==> config.mk <==
export PLATFORM = ihp-sg13g2
export DESIGN_NAME = ula_sequenciador
export DESIGN_NICKNAME = d
export VERILOG_FILES = /design/src/rtl/ula_pkg.sv /design/src/rtl/debounce_botao.sv /design/src/rtl/ula_sequenciador.sv
export SDC_FILE = /design/constraint.sdc
export NUM_CORES = 1
export LEC_CHECK = 0
export ABC_CLOCK_PERIOD_IN_PS = 1300
export BUFFER_PORTS_ARGS = -buffer_cell sg13g2_buf_1
export CORE_MARGIN = 30
export CORE_UTILIZATION = 50
export CTS_BUF_LIST = sg13g2_buf_8
export DETAILED_ROUTE_END_ITERATION = 7
export PLACE_DENSITY = 0.75
export SYNTH_ARGS = -nofsm -noshare
export SYNTH_HDL_FRONTEND = slang
export SYNTH_SLANG_ARGS = --single-unit
==> constraint.sdc <==
create_clock -name CLOCK_50 -period 1.3 [get_ports CLOCK_50]
set_clock_uncertainty 0.05 [all_clocks]
set_input_delay 0 -clock CLOCK_50 [delete_from_list [all_inputs] [get_ports CLOCK_50]]
set_output_delay 0 -clock CLOCK_50 [all_outputs]
set_load 0.01 [all_outputs]
==> src/rtl/ula_pkg.sv <==
// Shared definitions for the 6-bit ALU stage and its operand sequencer.
package ula_pkg;

  localparam int LARGURA = 6;
  localparam int OP_W    = 3;

  // Encoding is visible on the board LEDs, so the values are pinned explicitly.
  typedef enum logic [1:0] {
    ESPERA_A  = 2'd0,
    ESPERA_B  = 2'd1,
    ESPERA_OP = 2'd2,
    EMITE     = 2'd3
  } estado_t;

endpackage

==> src/rtl/debounce_botao.sv <==
// Button conditioner: 2-flop synchronizer, stability counter and a single
// one-cycle pulse on each accepted press. Releases produce no pulse.
module debounce_botao #(
  parameter int DEBOUNCE_CICLOS = 50000
) (
  input  logic CLOCK_50,
  input  logic reset,
  input  logic entrada,
  output logic nivel,
  output logic pulso
);

  localparam int CW = $clog2(DEBOUNCE_CICLOS) + 1;
  localparam logic [CW-1:0] CNT_FIM = CW'(DEBOUNCE_CICLOS - 1);

  logic          r_sync1;
  logic          r_sync2;
  logic          r_nivel;
  logic          r_nivel_d;
  logic [CW-1:0] r_cnt;

  // Bring the raw button into the clock domain.
  // NOTE: sequential state uses non-blocking assignments so every flop samples
  // the pre-edge value of its source; blocking here would collapse the chain.
  always_ff @(posedge CLOCK_50 or posedge reset) begin
    if (reset) begin
      r_sync1 <= 1'b0;
      r_sync2 <= 1'b0;
    end else begin
      r_sync1 <= entrada;
      r_sync2 <= r_sync1;
    end
  end

  // Accept a new level only after it has differed for DEBOUNCE_CICLOS edges.
  always_ff @(posedge CLOCK_50 or posedge reset) begin
    if (reset) begin
      r_cnt   <= '0;
      r_nivel <= 1'b0;
    end else if (r_sync2 == r_nivel) begin
      r_cnt <= '0;
    end else if (r_cnt == CNT_FIM) begin
      r_nivel <= r_sync2;
      r_cnt   <= '0;
    end else begin
      r_cnt <= r_cnt + 1'b1;
    end
  end

  // Delayed copy of the debounced level for rising-edge detection.
  always_ff @(posedge CLOCK_50 or posedge reset) begin
    if (reset) begin
      r_nivel_d <= 1'b0;
    end else begin
      r_nivel_d <= r_nivel;
    end
  end

  assign nivel = r_nivel;
  assign pulso = r_nivel & ~r_nivel_d;

endmodule

==> src/rtl/ula_sequenciador.sv <==
// Operand sequencer: loads A, B, then op/mode from one switch bank on
// successive button presses and offers the bundle to the ALU via valid/ready.
module ula_sequenciador
  import ula_pkg::*;
#(
  parameter int DEBOUNCE_CICLOS = 50000
) (
  input  logic               CLOCK_50,
  input  logic               reset,
  input  logic [LARGURA-1:0] sw_dado,
  input  logic [OP_W-1:0]    sw_op,
  input  logic               sw_modo,
  input  logic               btn_carrega,
  input  logic               ula_pronto,
  output logic [LARGURA-1:0] A,
  output logic [LARGURA-1:0] B,
  output logic [OP_W-1:0]    operacao,
  output logic               modo,
  output logic               valido,
  output logic [1:0]         estado
);

  logic               w_nivel;
  logic               w_pulso;
  logic               w_carrega;
  logic               w_cap_a;
  logic               w_cap_b;
  logic               w_cap_op;
  estado_t            r_estado;
  estado_t            w_estado_prox;
  logic [LARGURA-1:0] r_a;
  logic [LARGURA-1:0] r_b;
  logic [OP_W-1:0]    r_op;
  logic               r_modo;

  debounce_botao #(
    .DEBOUNCE_CICLOS(DEBOUNCE_CICLOS)
  ) u_debounce (
    .CLOCK_50 (CLOCK_50),
    .reset    (reset),
    .entrada  (btn_carrega),
    .nivel    (w_nivel),
    .pulso    (w_pulso)
  );

  // A load is acted on only while the debounced level is actually high.
  assign w_carrega = w_pulso & w_nivel;

  // State register.
  always_ff @(posedge CLOCK_50 or posedge reset) begin
    if (reset) begin
      r_estado <= ESPERA_A;
    end else begin
      r_estado <= w_estado_prox;
    end
  end

  // Next state and capture strobes; presses in EMITE and ready outside EMITE fall through.
  // NOTE: every output of this block is defaulted first, so no path leaves one
  // unassigned and no latch is inferred.
  always_comb begin
    w_estado_prox = r_estado;
    w_cap_a       = 1'b0;
    w_cap_b       = 1'b0;
    w_cap_op      = 1'b0;
    unique case (r_estado)
      ESPERA_A: begin
        if (w_carrega) begin
          w_cap_a       = 1'b1;
          w_estado_prox = ESPERA_B;
        end
      end
      ESPERA_B: begin
        if (w_carrega) begin
          w_cap_b       = 1'b1;
          w_estado_prox = ESPERA_OP;
        end
      end
      ESPERA_OP: begin
        if (w_carrega) begin
          w_cap_op      = 1'b1;
          w_estado_prox = EMITE;
        end
      end
      EMITE: begin
        if (ula_pronto) begin
          w_estado_prox = ESPERA_A;
        end
      end
      default: w_estado_prox = ESPERA_A;
    endcase
  end

  // Capture registers: written only on their capture edge, kept after transfer.
  always_ff @(posedge CLOCK_50 or posedge reset) begin
    if (reset) begin
      r_a    <= '0;
      r_b    <= '0;
      r_op   <= '0;
      r_modo <= 1'b0;
    end else begin
      if (w_cap_a) begin
        r_a <= sw_dado;
      end
      if (w_cap_b) begin
        r_b <= sw_dado;
      end
      if (w_cap_op) begin
        r_op   <= sw_op;
        r_modo <= sw_modo;
      end
    end
  end

  assign A        = r_a;
  assign B        = r_b;
  assign operacao = r_op;
  assign modo     = r_modo;
  assign valido   = (r_estado == EMITE);
  assign estado   = r_estado;

endmodule

==> impl_metrics.py, run 1 <==
metrics = {
    "cts": {
        "cts.repair.resized": 0,
        "root_buffer": "buf_8",
        "clk_latency_ns": 0.17,
        "clkSinkCount": 39,
        "clockBufferDepth": 2,
        "path_clk_slew_ns": 0.03,
        "cts_tree": "done",
        "cts_max_level": 3,
        "cts_buffers": 9,
        "post-cts-setup-buffer-count": 0,
    },
    "yosys": {
        "syn_area_mm2": 0.00310,
        "yosys-top-cells-area": "dfrbpq_1, mux2_1, xnor2_1",
        "yosysTopAreaCellShare_pct": 61.7,
        "ys_ff_latch": 39,
        "synthTopCellsByCount": "dfrbpq_1, nor2_1, mux2_1",
        "ys_types": 24,
        "yosys_warnings": 1,
        "syn-num-nets": 157,
        "synth_seq_area_share_pct": 61.7,
        "yosys.area.top_type": "dfrbpq_1",
        "post-synth-top-count-cell": "dfrbpq_1",
        "synth_top_flop_cell": "dfrbpq_1",
        "avgSynthCellArea_um2": 21.7,
        "synth_cells": 143,
    },
    "worst_setup_path": {
        "r2r-start": "u_debounce.r_cnt[1]",
        "crit_buf_inv": 0,
        "slowest_delay_ns": 0.28,
        "crit_family": "simple AND/OR/NAND/NOR gates",
        "worst_path_max_delay_cell": "o21ai_1",
        "r2r-end": "u_debounce.r_cnt[4]",
        "r2r_slack_ns": 0.17,
        "critPathMaxFanout": 6,
        "end_kind": "flip-flop",
        "required_ns": 1.29,
        "cp-start-kind": "flip-flop",
        "cp_cell_sequence": "and4_1 > nand4_1 > o21ai_1 > nor2_1",
        "critical_path_class": "reg2reg",
        "critical_path_arrival_ns": 1.12,
        "rr_worst_depth": 4,
    },
    "pwr": {
        "p_leak_nw": 157,
        "p_int_mw": 2.18,
        "ir_worst_vdd_uv": 2870,
        "switchingPower_mw": 0.340,
        "swShare_pct": 13.5,
        "power.density_mw_per_mm2": 667,
        "pwr-share-seq_pct": 65.4,
        "p_comb_share_pct": 2.8,
        "clock_power_share_pct": 31.8,
    },
    "placement": {
        "portBuffers": 32,
        "dp.cells": 183,
        "hpwlAfterDp_um": 4070,
        "post_dp_cell_area_mm2": 0.00339,
        "place_congestion": 0.533,
    },
    "timing": {
        "post-route-min-period_ns": 1.13,
        "hold_viol_final": 0,
        "max_slew.worst_pin.slew_ns": 0.305,
        "setup_tns_ns": 0,
        "max_freq_mhz": 885,
        "max_slew_margin_pct": 87.8,
        "setup_viol": 0,
        "rsz0062_at_grt": "false",
        "fin_crit_sh_pct": 86.9,
        "whs_ns": 0.0455,
        "drv_fanout": 0,
        "slew_violations": 0,
    },
    "hold_path": {
        "hold_class": "in2reg",
        "hold_path_startpoint": "ula_pronto",
        "hold_depth": 4,
        "hold_path_end": "estado[0]",
    },
    "layout": {
        "multi_input_area_mm2": 0.00112,
        "final_cells": 204,
        "syn_to_final_growth_pct": 22.1,
        "n_antenna_cell": 0,
        "n_fill_cell": 275,
        "drive_gt1_share_pct": 7.35,
        "regArea_mm2": 0.00191,
        "fin_area_mm2": 0.00378,
        "nets": 219,
    },
    "grt": {
        "grt_first_pass_wirelength_um": 8360,
        "track_usage_pct": 3.95,
        "grt_overflow": 0,
        "antenna_found_initial": 0,
        "grt_pass1_vias": 1273,
        "grt_max_degree": 9,
    },
    "detailed_routing": {
        "drc": 0,
        "drtPass1Iterations": 4,
        "wl_per_cell_um": 26.5,
        "wirelength_um": 5400,
        "via_per_inst": 5.93,
        "postRouteAntennaNets": 0,
        "drt_iter0_markers": 23,
        "vias": 1209,
    },
    "floorplanning": {
        "nWellTaps": 0,
        "dieArea_mm2": 0.0192,
        "start_util_pct": 52.4,
        "ios": 33,
        "rows": 20,
        "fp.dieW_um": 139,
        "die_y_um": 139,
        "core_mm2": 0.00591,
    },
    "run": {
        "max_cap_violations": 0,
    },
    "run_status": {
        "status": "completed",
    },
}
-- per-stage QoR --
step	utilization, %	total power [mW]	worst slack [ns]
3_5_place_dp	57.2	1.71	0.174
2_1_floorplan	-	1.69	0.288
5_1_grt	64.0	2.59	0.0964
3_3_place_gp	57.2	1.71	0.181
4_1_cts	64.0	2.54	0.165
6_report	64.0	2.52	0.170
-- logic make-up (layout without fill, tap and decap cells) --
kind of cell,Yosys count,in the layout,share of synthesized area (%)
and+or+nand+nor,53,53,16.5
DFF,39,39,61.7
muxes,18,18,10.5
xor gates and xnor gates,14,14,6.56
buffers and inverters,11,72,2.28
AOI/OAI and AO/OA,8,8,2.46
-- power groups by stage --
stage | Clock, mW | Combinational [mW] | Sequential, mW
after floorplan | 0 | 0.0252 | 1.66
after global placement | 0 | 0.0473 | 1.66
after detailed placement | 0 | 0.0500 | 1.66
after CTS | 0.826 | 0.0707 | 1.65
after global routing | 0.864 | 0.0771 | 1.65
final | 0.803 | 0.0708 | 1.65
-- sequential cells by signal (all words and copies together) (netlist names) --
signal,cells
u_debounce.r_sync2,1
u_debounce.r_cnt,17
u_debounce.r_nivel_d,1
A,6
u_debounce.r_sync1,1
estado,2
u_debounce.nivel,1
B,6
modo,1
operacao,3
-- repair_timing --
item                                    CTS  global route
endpoints found under the setup margin    0             0
hold endpoints to repair                 16             0
hold buffers                             11             0
-- worst register-to-register path, stage delays in order, from the launching register on --
cell,delay (ns)
dfrbpq_1,0.22
and4_1,0.21
nand4_1,0.15
o21ai_1,0.28
nor2_1,0.09
-- cell type report --
class | instances | share of cell area (%)
timing repair buffer | 53 | 12.9
clock inverter | 1 | 0.144
clock buffer | 9 | 5.61
inverter | 9 | 1.29
sequential | 39 | 50.5
multi-input combinational | 93 | 29.5
-- layer usage --
| layer | vias up | wire length (um) | track usage (%) |
|---|---|---|---|
| Metal1 | 646 | - | - |
| Metal2 | 550 | 2880 | 9.45 |
| Metal3 | 13 | 2450 | 6.63 |
| Metal4 | 0 | 74 | 0 |
| Metal5 | - | 0 | 0 |
-- layout by cell type, fill, tap and decap left out --
master / instances
dlygate4sd3_1: 11
nor3_1: 5
nand2_1: 5
nor2b_1: 1
nand2b_1: 3
nand3_1: 3
buf_1: 40
nor4_2: 2
inv_1: 10
buf_2: 2
nor2_1: 19
nand4_1: 6
nor4_1: 2
a21o_1: 1
xor2_1: 3
buf_8: 9
xnor2_1: 11
or3_1: 1
and4_1: 2
or2_1: 1
a21oi_1: 3
dfrbpq_1: 39
or4_1: 1
mux2_1: 18
nor3_2: 2
o21ai_1: 4
-- how the worst max path moves through the flow --
stage / start / end / slack (ns) / cells past startpoint
CTS: u_debounce.r_cnt[0] / u_debounce.r_cnt[11] / 0.16 / 6
detailed placement: u_debounce.r_cnt[0] / u_debounce.r_cnt[11] / 0.17 / 6
floorplan: u_debounce.r_cnt[1] / u_debounce.r_cnt[16] / 0.29 / 5
global placement: u_debounce.r_cnt[6] / u_debounce.r_cnt[16] / 0.18 / 4
global route: u_debounce.r_cnt[0] / u_debounce.r_cnt[11] / 0.1 / 6
finish: u_debounce.r_cnt[1] / u_debounce.r_cnt[4] / 0.17 / 4
(Power assumes the default switching activity.)
==> run 2, diff against run 1 <==
- ABC_CLOCK_PERIOD_IN_PS: 1300 -> 1100
- CORE_UTILIZATION: 50 -> 47
- PLACE_DENSITY: 0.75 -> 0.71
- clock period: 1.3 -> 1.1 ns (I/O delays scaled with it)
==> run 2 against run 1 <==
Compared with the run above:
- clock-buffer cell count stayed put
- clock power is 19% higher
- cell count is 8.8% higher
- non-clock buffer count is 18 higher
==> impl_metrics.py, run 2 (synthesis gave the netlist of run 1 again) <==
metrics = {
    "pwr": {
        "p_leak_nw": 177,
        "power.density_mw_per_mm2": 756,
        "total_power_mw": 3.00,
        "ir_worst_vdd_uv": 8320,
    },
    "timing": {
        "max_slew.worst_pin.slew_ns": 0.220,
        "post-route-min-period_ns": 1.06,
        "max_freq_mhz": 946,
        "max_slew_margin_pct": 91.2,
        "setup_tns_ns": 0,
        "fin_crit_sh_pct": 96.1,
        "drv_fanout": 0,
        "slew_violations": 0,
        "hold_viol_final": 0,
        "setup_viol": 0,
    },
    "cts": {
        "clockBufferDepth": 2,
        "cts_tree": "done",
        "cts_max_level": 3,
        "cts_buffers": 9,
        "clkSinkCount": 39,
        "path_clk_slew_ns": 0.03,
        "root_buffer": "buf_8",
        "clk_latency_ns": 0.17,
    },
    "detailed_routing": {
        "vias": 1297,
        "metal2_length_um": 3050,
        "drtPass1Iterations": 4,
        "wl_per_cell_um": 25.8,
        "wirelength_um": 5740,
        "postRouteAntennaNets": 0,
        "drt_iter0_markers": 40,
        "drc": 0,
        "wl_metal4_um": 94,
        "via_per_inst": 5.84,
        "dr_wl_metal3_um": 2590,
    },
    "layout": {
        "regMostFlops": "u_debounce.r_cnt",
        "n_fill_cell": 315,
        "syn_to_final_growth_pct": 28.0,
        "largest_reg_flops": 17,
        "drive_gt1_share_pct": 11.7,
        "regArea_mm2": 0.00191,
        "multi_input_area_mm2": 0.00113,
        "nets": 237,
        "layout_common_cells": "buf_1, dfrbpq_1, nor2_1, mux2_1",
        "final_common_cell": "buf_1",
        "n_antenna_cell": 0,
    },
    "floorplanning": {
        "ios": 33,
        "die_y_um": 141,
        "core_mm2": 0.00640,
        "rows": 21,
        "nWellTaps": 0,
        "fp.dieW_um": 141,
        "dieArea_mm2": 0.0199,
        "start_util_pct": 48.4,
    },
    "worst_setup_path": {
        "worst_path_max_delay_cell": "or4_1",
        "required_ns": 1.10,
        "critical_path_arrival_ns": 1.05,
        "r2r-start": "u_debounce.r_cnt[9]",
        "cp-start-kind": "flip-flop",
        "cp_cell_sequence": "buf_1 > nand2_1 > or4_1 > or3_1 > a21oi_1",
        "cp-startpoint": "u_debounce.r_cnt[9]",
        "slowest_delay_ns": 0.24,
        "critPathMaxFanout": 4,
        "critical_path_class": "reg2reg",
        "end_kind": "flip-flop",
    },
    "placement": {
        "hpwlAfterDp_um": 4460,
        "portBuffers": 32,
        "place_congestion": 0.566,
    },
    "grt": {
        "antenna_found_initial": 0,
        "grt_overflow": 0,
        "grt_first_pass_wirelength_um": 8890,
        "track_usage_pct": 4.09,
        "grt_max_degree": 9,
        "grt_pass1_vias": 1379,
    },
    "run_status": {
        "status": "completed",
    },
    "hold_path": {
        "hold_class": "in2reg",
        "hold_path_startpoint": "ula_pronto",
    },
    "run": {
        "max_cap_violations": 0,
    },
}
## run 2: cell types whose count changed in the layout (fill, tap and decap cells not counted)
cell and delta:
buf_1 +9, buf_2 +6, buf_4 +2, buf_8 +1
dfrbpq_1 -1, dfrbpq_2 +1, nor4_1 -1, nor4_2 +1
## run 2: report_power, final
part	total (mW)	internal [mW]	switching (mW)
sequential	1.94	1.94	0.00837
clock	0.959	0.602	0.357
combinational	0.0949	0.0478	0.0470
total	3.00	2.59	0.412
## run 2: path summary, 6_finish.rpt
| check | slack [ns] | endpoint | cells after the start |
|---|---|---|---|
| max | 0.04 | u_debounce.r_cnt[15] | 5 |
| min | 0.06 | estado[0] | 4 |
| max reg2reg | 0.04 | u_debounce.r_cnt[15] | 5 |
| min reg2reg | 0.14 | u_debounce.r_sync2 | 0 |
| max in group asynchronous | 0.59 | B[5] | 3 |
| min in group asynchronous | 0.12 | estado[1] | 2 |
## run 2: through the flow
| step | instance area (um^2) | worst slack (ns) | std cells | util [%] | hold slack [ns] |
|---|---|---|---|---|---|
| after floorplan | 3100 | 0.0878 | 143 | - | -0.0178 |
| final | 3970 | 0.0428 | 222 | 62.0 | 0.0588 |
| after CTS | 3930 | 0.0172 | 220 | 61.4 | 0.0430 |
| after global placement | 3530 | 0.0527 | 199 | 55.2 | 0.0353 |
| after global routing | 3970 | -0.00896 | 222 | 62.0 | 0.0616 |
| after detailed placement | 3530 | -0.00282 | 199 | 55.2 | 0.0358 |
## run 2: routing by layer
layer,vias up,GRT usage [%],share of wire (%)
Metal1,686,-,-
Metal5,-,0,0
Metal4,0,0,1.6
Metal2,594,10.0,53
Metal3,17,6.71,45
## run 2: critical path: cells and delay by family, from the launching register on
family / cells / cell delay, ns
simple gates: 3 / 0.51
flops: 1 / 0.20
compound gates: 1 / 0.08
buf+inv: 1 / 0.09
## run 2: area by class of cell
cell class | count | share of cell area, %
Clock buffer | 9 | 5.35
Clock inverter | 1 | 0.137
Inverter | 9 | 1.23
Multi-Input combinational cell | 93 | 28.4
Sequential cell | 39 | 48.2
Timing Repair Buffer | 71 | 16.6
## run 2: repair_timing
item | in CTS | in global routing
setup endpoints to repair | 0 | 7
gates resized for setup | 0 | 3
hold buffers | 11 | 0
endpoints found under the hold margin | 16 | 0
setup buffers | 0 | 2
==> run 3, diff against run 2 <==
- ABC_CLOCK_PERIOD_IN_PS: 1100 -> 1300
- REMOVE_ABC_BUFFERS: default -> 1
- clock period: 1.1 -> 1.3 ns (I/O delays scaled with it)
==> run 3 against run 2 <==
Compared with the run above:
- maximum frequency decreased by 10%
- die area unchanged
- cell area shrank 4.7%
- hold slack worse by 0.025 ns
- worst setup slack better by 0.082 ns
- non-clock buffer count shrank 19
- clock power fell by 14%
- via count fell by 4.0%
- global-route usage shrank 0.13 points
- register-to-register slack improved by 0.08 ns
- wire length decreased by 2.0%
- core utilization shrank 2.9 points
- critical path type unchanged
- largest power group unchanged
==> impl_metrics.py, run 3 (synthesis gave the netlist of run 1 again) <==
metrics = {
    "grt": {
        "grt_first_pass_wirelength_um": 8720,
        "track_usage_pct": 3.96,
        "grt_max_degree": 9,
        "antenna_found_initial": 0,
        "grt_overflow": 0,
        "grt_pass1_vias": 1332,
    },
    "cts": {
        "cts_tree": "done",
        "cts_max_level": 3,
        "root_buffer": "buf_8",
        "clkSinkCount": 39,
        "clk_latency_ns": 0.17,
        "clockBufferDepth": 2,
        "cts_buffers": 9,
        "path_clk_slew_ns": 0.03,
    },
    "layout": {
        "regArea_mm2": 0.00191,
        "n_fill_cell": 319,
        "final_common_cell": "dfrbpq_1",
        "multi_input_area_mm2": 0.00112,
        "nets": 218,
        "drive_gt1_share_pct": 7.88,
        "fin_area_mm2": 0.00378,
        "n_antenna_cell": 0,
        "final_cells": 203,
        "syn_to_final_growth_pct": 22.1,
        "layout_common_cells": "dfrbpq_1, buf_1, nor2_1, mux2_1",
        "largest_reg_flops": 17,
        "regMostFlops": "u_debounce.r_cnt",
    },
    "worst_setup_path": {
        "critical_path_arrival_ns": 1.17,
        "r2r-start": "u_debounce.r_cnt[0]",
        "critical_path_class": "reg2reg",
        "required_ns": 1.29,
        "end_kind": "flip-flop",
        "cp-startpoint": "u_debounce.r_cnt[0]",
        "worst_path_max_delay_cell": "o21ai_1",
        "slowest_delay_ns": 0.30,
        "cp_cell_sequence": "and4_1 > nand4_1 > o21ai_1 > nor2_1",
        "critPathMaxFanout": 6,
        "cp-start-kind": "flip-flop",
        "crit_buf_inv": 0,
        "crit_family": "simple AND/OR/NAND/NOR gates",
    },
    "detailed_routing": {
        "via_per_inst": 6.13,
        "wirelength_um": 5620,
        "postRouteAntennaNets": 0,
        "drc": 0,
        "wl_per_cell_um": 27.7,
        "drt_iter0_markers": 58,
        "drtPass1Iterations": 4,
        "vias": 1245,
    },
    "timing": {
        "hold_viol_final": 0,
        "max_slew.worst_pin.slew_ns": 0.372,
        "setup_viol": 0,
        "setup_tns_ns": 0,
        "slew_violations": 0,
        "whs_ns": 0.0333,
        "fin_crit_sh_pct": 90.4,
        "drv_fanout": 0,
        "rsz0062_at_grt": "false",
        "post-route-min-period_ns": 1.18,
        "max_freq_mhz": 851,
        "max_slew_margin_pct": 85.2,
    },
    "placement": {
        "dp.cells": 182,
        "post_dp_cell_area_mm2": 0.00339,
        "hpwlAfterDp_um": 4190,
        "place_congestion": 0.557,
        "portBuffers": 32,
    },
    "pwr": {
        "ir_worst_vdd_uv": 4480,
        "power.density_mw_per_mm2": 672,
        "total_power_mw": 2.54,
        "p_leak_nw": 187,
    },
    "floorplanning": {
        "rows": 21,
        "fp.dieW_um": 141,
        "core_mm2": 0.00640,
        "dieArea_mm2": 0.0199,
        "die_y_um": 141,
        "start_util_pct": 48.4,
        "nWellTaps": 0,
        "ios": 33,
    },
    "hold_path": {
        "hold_path_startpoint": "ula_pronto",
        "hold_class": "in2reg",
    },
    "run_status": {
        "status": "completed",
    },
    "run": {
        "max_cap_violations": 0,
    },
}
## run 3: worst min-delay path, cell delays in order
cell and delay (ns):
buf_1 0.06, nand2_1 0.06, o21ai_1 0.05, o21ai_1 0.05
## run 3: area by class of cell
cell class | instances | area share [%]
Sequential cell | 39 | 50.5
Multi-Input combinational cell | 93 | 29.5
Timing Repair Buffer | 52 | 12.9
Clock buffer | 9 | 5.61
Inverter | 9 | 1.29
Clock inverter | 1 | 0.144
## run 3: path summary, 6_finish.rpt
check,slack (ns),cells past startpoint,endpoint
max,0.12,4,u_debounce.r_cnt[8]
min,0.03,4,estado[0]
max reg2reg,0.12,4,u_debounce.r_cnt[8]
min reg2reg,0.14,0,u_debounce.r_sync2
max in group asynchronous,0.72,4,B[3]
min in group asynchronous,0.14,2,u_debounce.r_cnt[0]
## run 3: what timing repair did
action                     CTS  global route
setup endpoints to repair    0             0
setup buffers                0             0
hold buffers                11             0
gates resized for setup      0             0
hold endpoints to repair    15             0
## run 3: per-stage QoR
step	worst slack (ns)	utilization, %
6_report	0.125	59.1
5_1_grt	0.0328	59.1
4_1_cts	0.126	59.1
3_5_place_dp	0.135	52.9
3_3_place_gp	0.171	52.9
2_1_floorplan	0.103	-
## run 3: report_power, final
group / internal [mW] / total, mW / switching (mW)
combinational: 0.0358 / 0.0704 / 0.0346
clock: 0.510 / 0.822 / 0.313
sequential: 1.64 / 1.65 / 0.0101
total: 2.18 / 2.54 / 0.357
## run 3: routing by layer
layer   wire length [um]  part of all wire [%]  GRT usage, %  vias to the layer above
Metal1                 -                     -             -                      643
Metal2              2950                    52          9.60                      574
Metal3              2550                    45          6.57                       28
Metal4               118                   2.1             0                        0
Metal5                 0                     0             0                        -
